--- src/rtl/mem_stage.sv ---
// mem_stage: RV32I MEM stage driving a req/ack data-memory port.
// Optional ack watchdog is built in when MEM_TIMEOUT_EN is defined.

module mem_stage #(
   parameter int unsigned TIMEOUT_CYCLES = 255
) (
   input  logic        i_clk,
   input  logic        i_rst,
   input  logic        i_in_valid,
   output logic        o_in_ready,
   input  logic        i_mem_read,
   input  logic        i_mem_write,
   input  logic [2:0]  i_funct3,
   input  logic [31:0] i_alu_result,
   input  logic [31:0] i_store_data,
   input  logic [4:0]  i_rd,
   input  logic        i_reg_write,
   output logic        o_dmem_req,
   output logic        o_dmem_we,
   output logic [31:0] o_dmem_addr,
   output logic [3:0]  o_dmem_be,
   output logic [31:0] o_dmem_wdata,
   input  logic        i_dmem_ack,
   input  logic [31:0] i_dmem_rdata,
   output logic        o_wb_valid,
   output logic [31:0] o_wb_data,
   output logic [4:0]  o_wb_rd,
   output logic        o_wb_reg_write,
   output logic        o_wb_misalign,
   output logic        o_wb_bus_err
);

   typedef enum logic {
      S_IDLE,
      S_BUSY
   } state_t;

   state_t r_state;
   state_t w_state_nxt;

   logic        r_req;
   logic        r_we;
   logic [31:0] r_addr;
   logic [3:0]  r_be;
   logic [31:0] r_wdata;
   logic [4:0]  r_rd;
   logic        r_reg_write;
   logic [2:0]  r_funct3;
   logic [1:0]  r_lane;
   logic        r_store;

   logic        r_wb_valid;
   logic [31:0] r_wb_data;
   logic [4:0]  r_wb_rd;
   logic        r_wb_reg_write;
   logic        r_wb_misalign;
   logic        r_wb_bus_err;

   logic        w_accept;
   logic        w_is_mem;
   logic        w_legal;
   logic        w_aligned;
   logic        w_violation;
   logic        w_start;
   logic        w_done;
   logic        w_timeout;
   logic [1:0]  w_lane;
   logic [3:0]  w_be;
   logic [31:0] w_wdata;
   logic [7:0]  w_rbyte;
   logic [15:0] w_rhalf;
   logic [31:0] w_load;

   // Decode the incoming access: legality, alignment and start condition.
   always_comb begin
      w_accept  = i_in_valid && (r_state == S_IDLE);
      w_is_mem  = i_mem_read || i_mem_write;
      w_lane    = i_alu_result[1:0];
      w_legal   = 1'b0;
      w_aligned = 1'b1;
      if (i_mem_write) begin
         w_legal = (i_funct3 == 3'b000) || (i_funct3 == 3'b001) ||
                   (i_funct3 == 3'b010);
      end else begin
         w_legal = (i_funct3 == 3'b000) || (i_funct3 == 3'b001) ||
                   (i_funct3 == 3'b010) || (i_funct3 == 3'b100) ||
                   (i_funct3 == 3'b101);
      end
      case (i_funct3[1:0])
         2'b01:   w_aligned = ~w_lane[0];
         2'b10:   w_aligned = (w_lane == 2'b00);
         default: w_aligned = 1'b1;
      endcase
      w_violation = w_is_mem && !(w_legal && w_aligned);
      w_start     = w_accept && w_is_mem && !w_violation;
   end

   // Store lane steering; loads always read the full word.
   always_comb begin
      w_be    = 4'b1111;
      w_wdata = i_store_data;
      if (i_mem_write) begin
         case (i_funct3[1:0])
            2'b00: begin
               w_be    = 4'b0001 << w_lane;
               w_wdata = {4{i_store_data[7:0]}};
            end
            2'b01: begin
               w_be    = 4'b0011 << w_lane;
               w_wdata = {2{i_store_data[15:0]}};
            end
            default: begin
               w_be    = 4'b1111;
               w_wdata = i_store_data;
            end
         endcase
      end
   end

   // Pick the addressed byte/half from the returned word and extend it.
   always_comb begin
      w_rbyte = i_dmem_rdata[{r_lane, 3'b000} +: 8];
      w_rhalf = r_lane[1] ? i_dmem_rdata[31:16] : i_dmem_rdata[15:0];
      case (r_funct3)
         3'b000:  w_load = {{24{w_rbyte[7]}}, w_rbyte};
         3'b100:  w_load = {24'd0, w_rbyte};
         3'b001:  w_load = {{16{w_rhalf[15]}}, w_rhalf};
         3'b101:  w_load = {16'd0, w_rhalf};
         default: w_load = i_dmem_rdata;
      endcase
   end

   assign w_done = (r_state == S_BUSY) && i_dmem_ack;

`ifdef MEM_TIMEOUT_EN
   localparam int unsigned LOG_W = $clog2(TIMEOUT_CYCLES + 1);
   localparam int unsigned CW    = (LOG_W > 8) ? LOG_W : 8;

   logic [CW-1:0] r_cnt;

   // r_cnt holds BUSY cycles already spent without ack; the abort fires
   // on the edge that would make it reach TIMEOUT_CYCLES.
   assign w_timeout = (r_state == S_BUSY) && !i_dmem_ack &&
                      (r_cnt == CW'(TIMEOUT_CYCLES - 1));

   // Watchdog count of unacknowledged BUSY cycles.
   always_ff @(posedge i_clk) begin
      if (i_rst) begin
         r_cnt <= '0;
      end else if (w_start) begin
         r_cnt <= '0;
      end else if ((r_state == S_BUSY) && !i_dmem_ack) begin
         r_cnt <= r_cnt + CW'(1);
      end
   end
`else
   logic w_unused_timeout;

   // Without the watchdog the parameter has no effect.
   assign w_unused_timeout = ^TIMEOUT_CYCLES;
   assign w_timeout        = 1'b0;
`endif

   // State register.
   always_ff @(posedge i_clk) begin
      if (i_rst) begin
         r_state <= S_IDLE;
      end else begin
         r_state <= w_state_nxt;
      end
   end

   // Next state and ready.
   always_comb begin
      w_state_nxt = r_state;
      o_in_ready  = (r_state == S_IDLE);
      unique case (r_state)
         S_IDLE: begin
            if (w_start) begin
               w_state_nxt = S_BUSY;
            end
         end
         S_BUSY: begin
            if (w_done || w_timeout) begin
               w_state_nxt = S_IDLE;
            end
         end
      endcase
   end

   // Memory request and write-back registers.
   always_ff @(posedge i_clk) begin
      if (i_rst) begin
         r_req          <= 1'b0;
         r_we           <= 1'b0;
         r_addr         <= '0;
         r_be           <= '0;
         r_wdata        <= '0;
         r_rd           <= '0;
         r_reg_write    <= 1'b0;
         r_funct3       <= '0;
         r_lane         <= '0;
         r_store        <= 1'b0;
         r_wb_valid     <= 1'b0;
         r_wb_data      <= '0;
         r_wb_rd        <= '0;
         r_wb_reg_write <= 1'b0;
         r_wb_misalign  <= 1'b0;
         r_wb_bus_err   <= 1'b0;
      end else begin
         r_wb_valid <= 1'b0;
         if (w_accept && !w_is_mem) begin
            r_wb_valid     <= 1'b1;
            r_wb_data      <= i_alu_result;
            r_wb_rd        <= i_rd;
            r_wb_reg_write <= i_reg_write;
            r_wb_misalign  <= 1'b0;
            r_wb_bus_err   <= 1'b0;
         end else if (w_accept && w_violation) begin
            r_wb_valid     <= 1'b1;
            r_wb_data      <= i_alu_result;
            r_wb_rd        <= i_rd;
            r_wb_reg_write <= 1'b0;
            r_wb_misalign  <= 1'b1;
            r_wb_bus_err   <= 1'b0;
         end else if (w_start) begin
            r_req       <= 1'b1;
            r_we        <= i_mem_write;
            r_addr      <= {i_alu_result[31:2], 2'b00};
            r_be        <= w_be;
            r_wdata     <= w_wdata;
            r_rd        <= i_rd;
            r_reg_write <= i_reg_write;
            r_funct3    <= i_funct3;
            r_lane      <= w_lane;
            r_store     <= i_mem_write;
         end else if (w_done) begin
            r_req          <= 1'b0;
            r_wb_valid     <= 1'b1;
            r_wb_data      <= r_store ? 32'd0 : w_load;
            r_wb_rd        <= r_rd;
            r_wb_reg_write <= r_store ? 1'b0 : r_reg_write;
            r_wb_misalign  <= 1'b0;
            r_wb_bus_err   <= 1'b0;
         end else if (w_timeout) begin
            r_req          <= 1'b0;
            r_wb_valid     <= 1'b1;
            r_wb_data      <= 32'd0;
            r_wb_rd        <= r_rd;
            r_wb_reg_write <= 1'b0;
            r_wb_misalign  <= 1'b0;
            r_wb_bus_err   <= 1'b1;
         end
      end
   end

   assign o_dmem_req     = r_req;
   assign o_dmem_we      = r_we;
   assign o_dmem_addr    = r_addr;
   assign o_dmem_be      = r_be;
   assign o_dmem_wdata   = r_wdata;
   assign o_wb_valid     = r_wb_valid;
   assign o_wb_data      = r_wb_data;
   assign o_wb_rd        = r_wb_rd;
   assign o_wb_reg_write = r_wb_reg_write;
   assign o_wb_misalign  = r_wb_misalign;
   assign o_wb_bus_err   = r_wb_bus_err;

endmodule
--- config.mk ---
export PLATFORM = asap7
export DESIGN_NAME = mem_stage
export DESIGN_NICKNAME = d
export VERILOG_FILES = /design/src/rtl/mem_stage.sv
export SDC_FILE = /design/constraint.sdc
export NUM_CORES = 1
export LEC_CHECK = 0
export BUFFER_PORTS_ARGS = -buffer_cell BUFx3_ASAP7_75t_R
export CAP_MARGIN = 20
export CORE_ASPECT_RATIO = 1.75
export CORE_MARGIN = 2.5
export CORE_UTILIZATION = 50
export CORNER = TC
export CTS_CLUSTER_DIAMETER = 15
export DETAILED_ROUTE_END_ITERATION = 8
export GPL_TIMING_DRIVEN = 0
export HOLD_SLACK_MARGIN = 15.0
export PLACE_DENSITY = 0.82
export SETUP_SLACK_MARGIN = 40.0
export SYNTH_ARGS = -nofsm -noshare
export SYNTH_HDL_FRONTEND = slang
export SYNTH_SLANG_ARGS = --single-unit
--- constraint.sdc ---
# times in ps, capacitances in fF
create_clock -name i_clk -period 770 [get_ports i_clk]
set_input_delay 77 -clock i_clk [delete_from_list [all_inputs] [get_ports i_clk]]
set_output_delay 77 -clock i_clk [all_outputs]
set_load 2 [all_outputs]
[Word level (Yosys, flattened, before mapping)]
Cells that the tools add are included.
Storage, ports and cells
  register bits after elaboration: 121
  bits in latches: 0
  memory bits (writable): 0
  memory bits (read-only): 0
  input bits: 111
  output and inout port bits: 112
  word-level logic and storage cells: 98
  memories: 0
Operators by class
  add/subtract/negate cells: 0
  multiply operators: 0
  divide/modulo/power cells: 0
  magnitude comparators: 0
  equal/unequal tests: 11
  shifts and indexed selects: 3
  mux-type cells: 33
  bitwise gates (word level): 5
  reductions and logical operators: 30
Operators with widths (number)
  32-bit 2-to-1 mux: 6
  32-bit one-hot mux with 4 select lines: 1
  32-bit one-hot mux with 2 select lines: 1
  32-bit by 6-bit indexed part select with 8-bit output: 1
  5-bit 2-to-1 mux: 4
  1-bit 2-to-1 mux: 16
  16-bit 2-to-1 mux: 1
  3-bit equality test (second input constant): 4
  1-bit logical AND: 8
  4-bit one-hot mux with 2 select lines: 1
  3-bit by 1-bit equality test with 1-bit output (second input constant): 2
  3-bit zero test: 2
  2-bit AND reduction: 3
  3-bit AND reduction: 2
  1-bit logical OR: 5
  1-bit NOT: 5
  2-bit zero test: 2
  4-bit 2-to-1 mux: 1
  1-bit one-hot mux with 2 select lines: 2
  2-bit nonzero test: 2
  1-bit by 2-bit << shifter with 4-bit output (first input constant): 1
  2-bit by 2-bit << shifter with 4-bit output (first input constant): 1
  3-bit by 2-bit equality test with 1-bit output (second input constant): 1
  1-bit zero test: 3
  7 further kinds: 7

[Longest topological paths before layout]
Gate-level depths: netlist of the first run.
  depth in word-level cells: 14
  gate-level depth with buffers: 7
  mapped depth without buffers: 5

[Worst setup path before layout of the first run]
Ideal clock, no wire load.
  path kind: input to register
  start point: input i_mem_write
  end point: register r_wb_data[12] (netlist: o_wb_data[12])
  setup time: 20.3 ps
  arrival time: 277.2 ps
  required time: 749.7 ps
  path slack: 472.6 ps
  stages: 6
  buffers on the path: 2
  path through: BUFx6f AO221x2 NAND3x2 AND4x2 BUFx6f AO221x2
On the way
  cells in the longest elaborated chain, start to end: 8
  elaborated cells on any way between the ends: 16
  classes of those cells: eq/ne: 1; mux: 3; reduce/logical: 12
RTL lines
  from (decl): line 12  | input logic i_mem_write,
  1-bit 2-to-1 mux: line 81  | if (i_mem_write) begin
  1-bit logical AND: line 94  | w_violation = w_is_mem && !(w_legal && w_aligned);
  1-bit zero test: line 94
  1-bit logical AND: line 94
  1-bit zero test: line 95  | w_start = w_accept && w_is_mem && !w_violation;
  1-bit logical AND: line 95
  3-bit by 1-bit inequality test with 1-bit output (no source line)
  2-bit AND reduction (no source line)
  to (signal assigned): line 214  | r_wb_data <= i_alu_result;
  to (signal assigned): line 221  | r_wb_data <= i_alu_result;
  to (signal assigned): line 240  | r_wb_data <= r_store ? 32'd0 : w_load;
  to (decl): line 53  | logic [31:0] r_wb_data;
Several ways; a longest one is shown, not always the timed one.
A chain may end at the register's enable or synchronous reset.

[Worst setup path in the final report of the first run]
  start point: register r_state
  end point: register r_wb_data[26] (netlist: o_wb_data[26])
On the way
  cells in the longest elaborated chain, start to end: 6
  elaborated cells on any way between the ends: 12
  classes of those cells: eq/ne: 1; mux: 2; bitwise: 1; reduce/logical: 8
RTL lines
  from (decl): line 38  | state_t r_state;
  from (signal assigned): line 169  | r_state <= w_state_nxt;
  1-bit NOT
  1-bit logical AND: line 76  | w_accept = i_in_valid && (r_state == S_IDLE);
  1-bit logical AND (2 in a row): line 95
  3-bit by 1-bit inequality test with 1-bit output (no source line)
  2-bit AND reduction (no source line)
Several ways; a longest one is shown, not always the timed one.

==> results of run 1 <==
[path summary, 6_finish.rpt]
path	start	endpoint	slack, ps	cells after the start
worst max-delay path	r_state$_SDFF_PP0_	o_wb_data[26]$_SDFFE_PP0P_	464	7
worst min-delay path	i_alu_result[6]	o_wb_data[6]$_SDFFE_PP0P_	20	2
worst max register to register	r_state$_SDFF_PP0_	o_wb_data[26]$_SDFFE_PP0P_	464	7
worst min register to register	o_dmem_be[0]$_SDFFE_PP0P_	o_dmem_be[0]$_SDFFE_PP0P_	58	1
[through the flow]
| stage | cell area, µm² | setup slack (ps) | cells |
|---|---|---|---|
| finish | 119.2 | 464.1 | 1117 |
| global route | 119.2 | 453.9 | 1117 |
| CTS | 119.2 | 468.4 | 1117 |
| detailed placement | 113.3 | 433.4 | 1085 |
| global placement | 113.3 | 433.9 | 1085 |
| floorplan | 90.53 | 472.6 | 738 |
[kinds of logic after synthesis]
kind of cell / Yosys count
AO/OA/AOI/OAI: 227
AND/OR/NAND/NOR: 205
buffers and inverters: 183
flip-flops: 120
other: 1
[synthesized netlist by cell type (12+ instances only)]
cell type  count  area share (%)
OR2x2         46             4.4
AO21x1        38             3.7
OA21x2        44             5.0
BUFx2         41             3.3
NAND2x1       63             6.1
OR3x1         19             1.8
INVx1        128             6.2
AO221x2       21             3.7
DFFHQNx1     120              39
AND2x2        50             4.8
AND4x1        15             1.7
AO22x1        12             1.7
OA211x2       70             9.0
AOI21x1       13             1.7
[power groups by stage]
stage	Sequential (W)	Clock [W]	Combinational, W
finish	0.000209	0.000227	0.000114
global route	0.000209	0.000234	0.000119
CTS	0.000209	0.000228	0.000114
detailed placement	0.000214	0	0.000114
global placement	0.000214	0	0.000113
floorplan	0.000214	0	0.0000705
[repair_timing]
item                      4_1_cts  5_1_grt
setup buffers                   0        0
hold buffers                    1        0
hold endpoints to repair        1        0
[state kept, by name (all words and copies together), names as in the netlist]
register        cells
r_lane              2
r_state             1
r_reg_write         1
o_dmem_req          1
o_wb_valid          1
o_wb_rd             5
o_dmem_wdata       32
r_store             1
o_wb_reg_write      1
r_funct3            3
o_dmem_addr        30
r_rd                5
o_wb_data          32
o_wb_misalign       1
o_dmem_be           4
[metal layers]
layer	wire length [µm]	vias to the layer above
M1	-	2961
M2	832	3997
M3	1374	579
M4	396	174
M5	243	2
M6	0	0
M7	0	-
[area by class of cell]
class	instances	area share, %
buffer	55	3.755
inverter	128	4.697
timing repair buffer	218	15.99
clock inverter	6	0.4404
clock buffer	25	4.440
multi-input combinational	432	38.03
tie	3	0.1101
sequential	120	29.36
tap	130	3.180
[critical path: stages, from the launching register on]
cell and delay, ps:
DFFHQNx1 68, INVx1 23, AND2x2 40, AND3x1 34
BUFx2 33, BUFx2 40, OA21x2 28, AO221x2 21
[placed cells by master (no fill, tap or decap), drive strengths merged]
cell type | synthesis | final
BUF | 55 | 298
INV | 128 | 134
DFFHQN | 120 | 120
OA211 | 70 | 70
NAND2 | 64 | 64
AND2 | 50 | 50
OR2 | 46 | 46
OA21 | 44 | 44
AO21 | 38 | 38
AO221 | 31 | 31
OR3 | 19 | 19
AND4 | 16 | 16
AOI21 | 13 | 13
AO22 | 13 | 13
OAI21 | 5 | 5
AO32 | 5 | 5
NOR2 | 4 | 4
AOI221 | 4 | 4
AND3 | 3 | 3
TIELO | 1 | 3
AO211 | 2 | 2
AOI211 | 2 | 2
OR4 | 2 | 2
NAND3 | 1 | 1
==> impl_metrics.yaml, run 1 <==
power:
  p_seq_share_pct: 38.0
  cellInternalPower_w: 0.0004094
  power.total_w: 0.0005499
  power.switching_w: 0.0001405
  switching_share_pct: 25.54
  p_leak_nw: 122.2
  p_clk_share_pct: 41.4
  irDropWorstVdd_mv: 3.022
  combPwrFrac_pct: 20.7
  power.density_nw_per_um2: 4614
synth:
  async_flop_share_pct: 0
  synthAdderAreaFrac_pct: 0
  yosys_warnings: 1
  ys_ff_latch: 120
  synthXorXnorAreaFrac_pct: 0
  postSynthCellCount: 736
  syn_area_um2: 90.44
  ys_types: 32
  synth_comb_area_leader: "compound AO/OA/AOI/OAI gates"
  synth_flop_cell: "DFFHQNx1"
  ys_seq_area_share_pct: 38.69
  synthSimpleGateAreaFrac_pct: 20.44
  synth_area_per_cell_um2: 0.1229
  synth-compound-area-share_pct: 29.68
drt:
  wire_per_inst_um: 2.549
  vias: 7713
  vias_per_cell: 6.905
  dr.pass1.iters: 5
  drc: 0
  routed_wl_mm: 2.847
  ant_nets: 0
  drtIter0Drc: 224
die:
  die_area_um2: 345.6
  die_h_um: 22.79
  core-area_um2: 177.2
  die_w_um: 15.17
  floorplan.initialDensity_pct: 51.03
  row_count: 65
  io_pins: 223
global_routing:
  grt_pass1_vias: 7299
  busiest_layer: "M3"
  grtUsageTotal_pct: 9.787
  m2_usage_pct: 15.89
  gr-total-overflow: 0
  grt_util_m4_pct: 6.257
  use_m3_pct: 20.54
  grt_max_degree: 17
  grt_pass1_wl_mm: 4.126
sta:
  period_minus_slack_ps: 305.9
  hold_ws_ps: 20.24
  worstMarginPinSlew_ps: 75.82
  max_freq_mhz: 3269
  setup_viol_count_final: 0
  rsz0062_at_grt: "no"
  period_share_pct: 39.73
  finalHoldViolations: 0
  slew_headroom_pct: 76.31
  finalSetupTns_ps: 0
  finalMaxSlewViolations: 0
  fin_worst_skew_ps: 4.702
final_layout:
  antenna_cells: 0
  area_delta_synth_final_pct: 31.79
  drive_gt1_share_pct: 54.91
  ff_latch_area_um2: 34.99
  multi_input_area_um2: 45.33
  num-fill-cells: 967
  nets: 1086
  utilization_pct: 67.26
clock_tree:
  insertion_delay_ps: 83
  htreeDepth: 4
  cts-root-buf: "BUFx4"
  cts_tree: "built"
  cts_buffers: 17
  clk_pin_slew_ps: 15
  post_cts_resized: 0
  clock_path_buffers: 2
  cts.sinks: 120
critical_path:
  cp_max_fo: 10
  end_kind: "flop"
  crit_arrival_ps: 374
  critical_path_required_ps: 838
  crit_path_start_kind: "flop"
  criticalPathCategory: "reg -> reg"
placement:
  portBuffers: 217
  dp_hpwl_mm: 2.388
  gp_congestion: 0.6088
hold_path:
  hold_class: "in -> reg"
status:
  outcome: "finished clean"
flow_run:
  drv_cap: 0
Power figures use the tool's default switching activity.
==> inputs of run 2 (changes only) <==
- CORE_UTILIZATION: 50 -> 48
- clock period: 770 -> 250 ps (I/O delays scaled with it)
==> run 2 against run 1 <==
The run now ends with setup timing unresolved. Via count rose by 20%. First-iteration DRC count fell by 7.6%. Sequential share of layout area fell by 5.1 points. Hold slack got worse by 2.1 ps. Core utilization rose by 11 points. Clock power rose to 3.1 times the previous value. Maximum frequency rose by 13%.
==> impl_metrics.yaml, run 2 (synthesis results as in run 1) <==
sta:
  slew_headroom_pct: 74.21
  max_freq_mhz: 3684
  finalHoldViolations: 0
  setup_ws_ps: -21.43
  period_share_pct: 108.6
  worstMarginPinSlew_ps: 82.52
  fin_worst_skew_ps: 4.756
  finalMaxSlewViolations: 0
  setup_viol_count_final: 87
  period_minus_slack_ps: 271.4
  rsz0062_at_grt: "yes"
final_layout:
  area_delta_synth_final_pct: 59.20
  final_common_cell: "BUFx2"
  antenna_cells: 0
  drive_gt1_share_pct: 65.23
  fin_cells: 1389
  layout_common_cells: "BUFx2 (258), BUFx3 (236), INVx1 (122), DFFHQNx1 (120), OA211x2 (70)"
  utilization_pct: 78.34
  nets: 1355
critical_path:
  cp_max_fo: 10
  rrSetupSlack_ps: -21
  critical_path_required_ps: 319
  reg2reg_depth: 5
  crit_start: "r_state$_SDFF_PP0_"
  end_kind: "flop"
  timing.rr.start: "r_state$_SDFF_PP0_"
  crit_path_start_kind: "flop"
  criticalPathCategory: "reg -> reg"
  r2r_end: "o_wb_data[14]$_SDFFE_PP0P_"
  crit_arrival_ps: 341
  crit_path_end: "o_wb_data[14]$_SDFFE_PP0P_"
drt:
  vias_per_cell: 6.657
  ant_nets: 0
  vias: 9246
  drtIter0Drc: 207
  routed_wl_mm: 3.501
  dr.pass1.iters: 4
  drc: 0
  wire_per_inst_um: 2.521
global_routing:
  gr-total-overflow: 0
  grt_pass1_vias: 8795
  grt_pass1_wl_mm: 4.995
  grtUsageTotal_pct: 11.38
  grt_max_degree: 17
clock_tree:
  cts.sinks: 120
  cts_buffers: 17
  cts-root-buf: "BUFx4"
  cts_tree: "built"
  htreeDepth: 4
  clk_pin_slew_ps: 16
  clock_path_buffers: 2
  insertion_delay_ps: 83
flow_run:
  drv_cap: 0
placement:
  portBuffers: 217
  dp_hpwl_mm: 2.360
  pre_cts_ws_ps: -41.35
  gp_congestion: 0.6059
  dpl.cell_count: 1087
die:
  die_area_um2: 356.1
  io_pins: 223
  core-area_um2: 183.8
  floorplan.initialDensity_pct: 49.21
  die_h_um: 23.16
  die_w_um: 15.38
  row_count: 66
status:
  outcome: "finished, violations left"
  violations: "setup timing"
power:
  irDropWorstVdd_mv: 7.681
  p_leak_nw: 155.8
  power.total_w: 0.001808
  power.density_nw_per_um2: 12550
hold_path:
  hold_class: "in -> reg"
==> run 2: cell types whose count changed in the layout (fill, tap and decap cells not counted), sizes merged <==
cell and delta:
AO211 +1, AND4 +1, BUF +268
==> run 2: area by class of cell <==
| cell class | instances | area [µm²] |
|---|---|---|
| well taps | 132 | 3.849 |
| clock inverters | 6 | 0.5103 |
| plain buffers | 55 | 7.071 |
| fillers | 694 | 39.82 |
| repair buffers | 485 | 40.31 |
| flip-flops and latches | 120 | 34.99 |
| tie cells | 3 | 0.1312 |
| inverters | 128 | 5.715 |
| clock buffers | 26 | 5.322 |
| multi-input cells | 434 | 46.07 |
==> run 2: where the power goes <==
part	leakage [nW]	total (W)	switching (W)	internal, W
sequential	26.8	0.000643	0.0000154	0.000628
clock	8.52	0.000701	0.000252	0.000449
combinational	121	0.000463	0.000205	0.000258
total	156	0.00181	0.000472	0.00134
==> run 2: critical path, stage by stage (launching register included) <==
cell,delay [ps]
DFFHQNx1,63
OA211x2,52
NAND3x2,26
AND4x2,56
BUFx6f,28
AO221x2,28
==> run 2: how the worst min path moves through the flow <==
stage	start	to	slack, ps	cells past startpoint
floorplan	i_alu_result[6]	o_wb_data[6]$_SDFFE_PP0P_	39	1
global placement	i_alu_result[9]	o_wb_data[9]$_SDFFE_PP0P_	55	2
detailed placement	i_alu_result[11]	o_wb_data[11]$_SDFFE_PP0P_	55	2
CTS	i_dmem_rdata[15]	o_wb_data[15]$_SDFFE_PP0P_	8	4
global route	i_mem_write	r_store$_SDFFE_PP0P_	16	4
finish	i_store_data[16]	o_dmem_wdata[16]$_SDFFE_PP0P_	18	5
==> run 2: what timing repair did <==
item                                   CTS  global route
hold buffers                           230             5
setup buffers                           16             3
endpoints found under the hold margin  118             5
resized for setup                       54            17
pin swaps                               28            25
setup endpoints to repair              120           124
gates cloned                            13             3
==> run 2: through the flow <==
step	instance area (µm²)	TNS (ps)	hold WS (ps)
after floorplan	92.31	-615.5	39.03
after global placement	115.1	-1619	55.28
after detailed placement	115.1	-1634	55.49
after CTS	142.4	-777.7	8.221
after global routing	144.0	-1358	15.62
final	144.0	-778.0	18.11
==> run 2: layer usage <==
| metal | up-vias | part of all wire [%] | track usage, % | wire, µm |
|---|---|---|---|---|
| M6 | 0 | 0.11 | 0 | 4 |
| M2 | 4807 | 29 | 19.14 | 1000 |
| M7 | - | 0 | 0 | 0 |
| M1 | 3506 | - | - | - |
| M4 | 164 | 13 | 5.339 | 445 |
| M3 | 767 | 52 | 25.63 | 1818 |
| M5 | 2 | 6.7 | 4.714 | 233 |
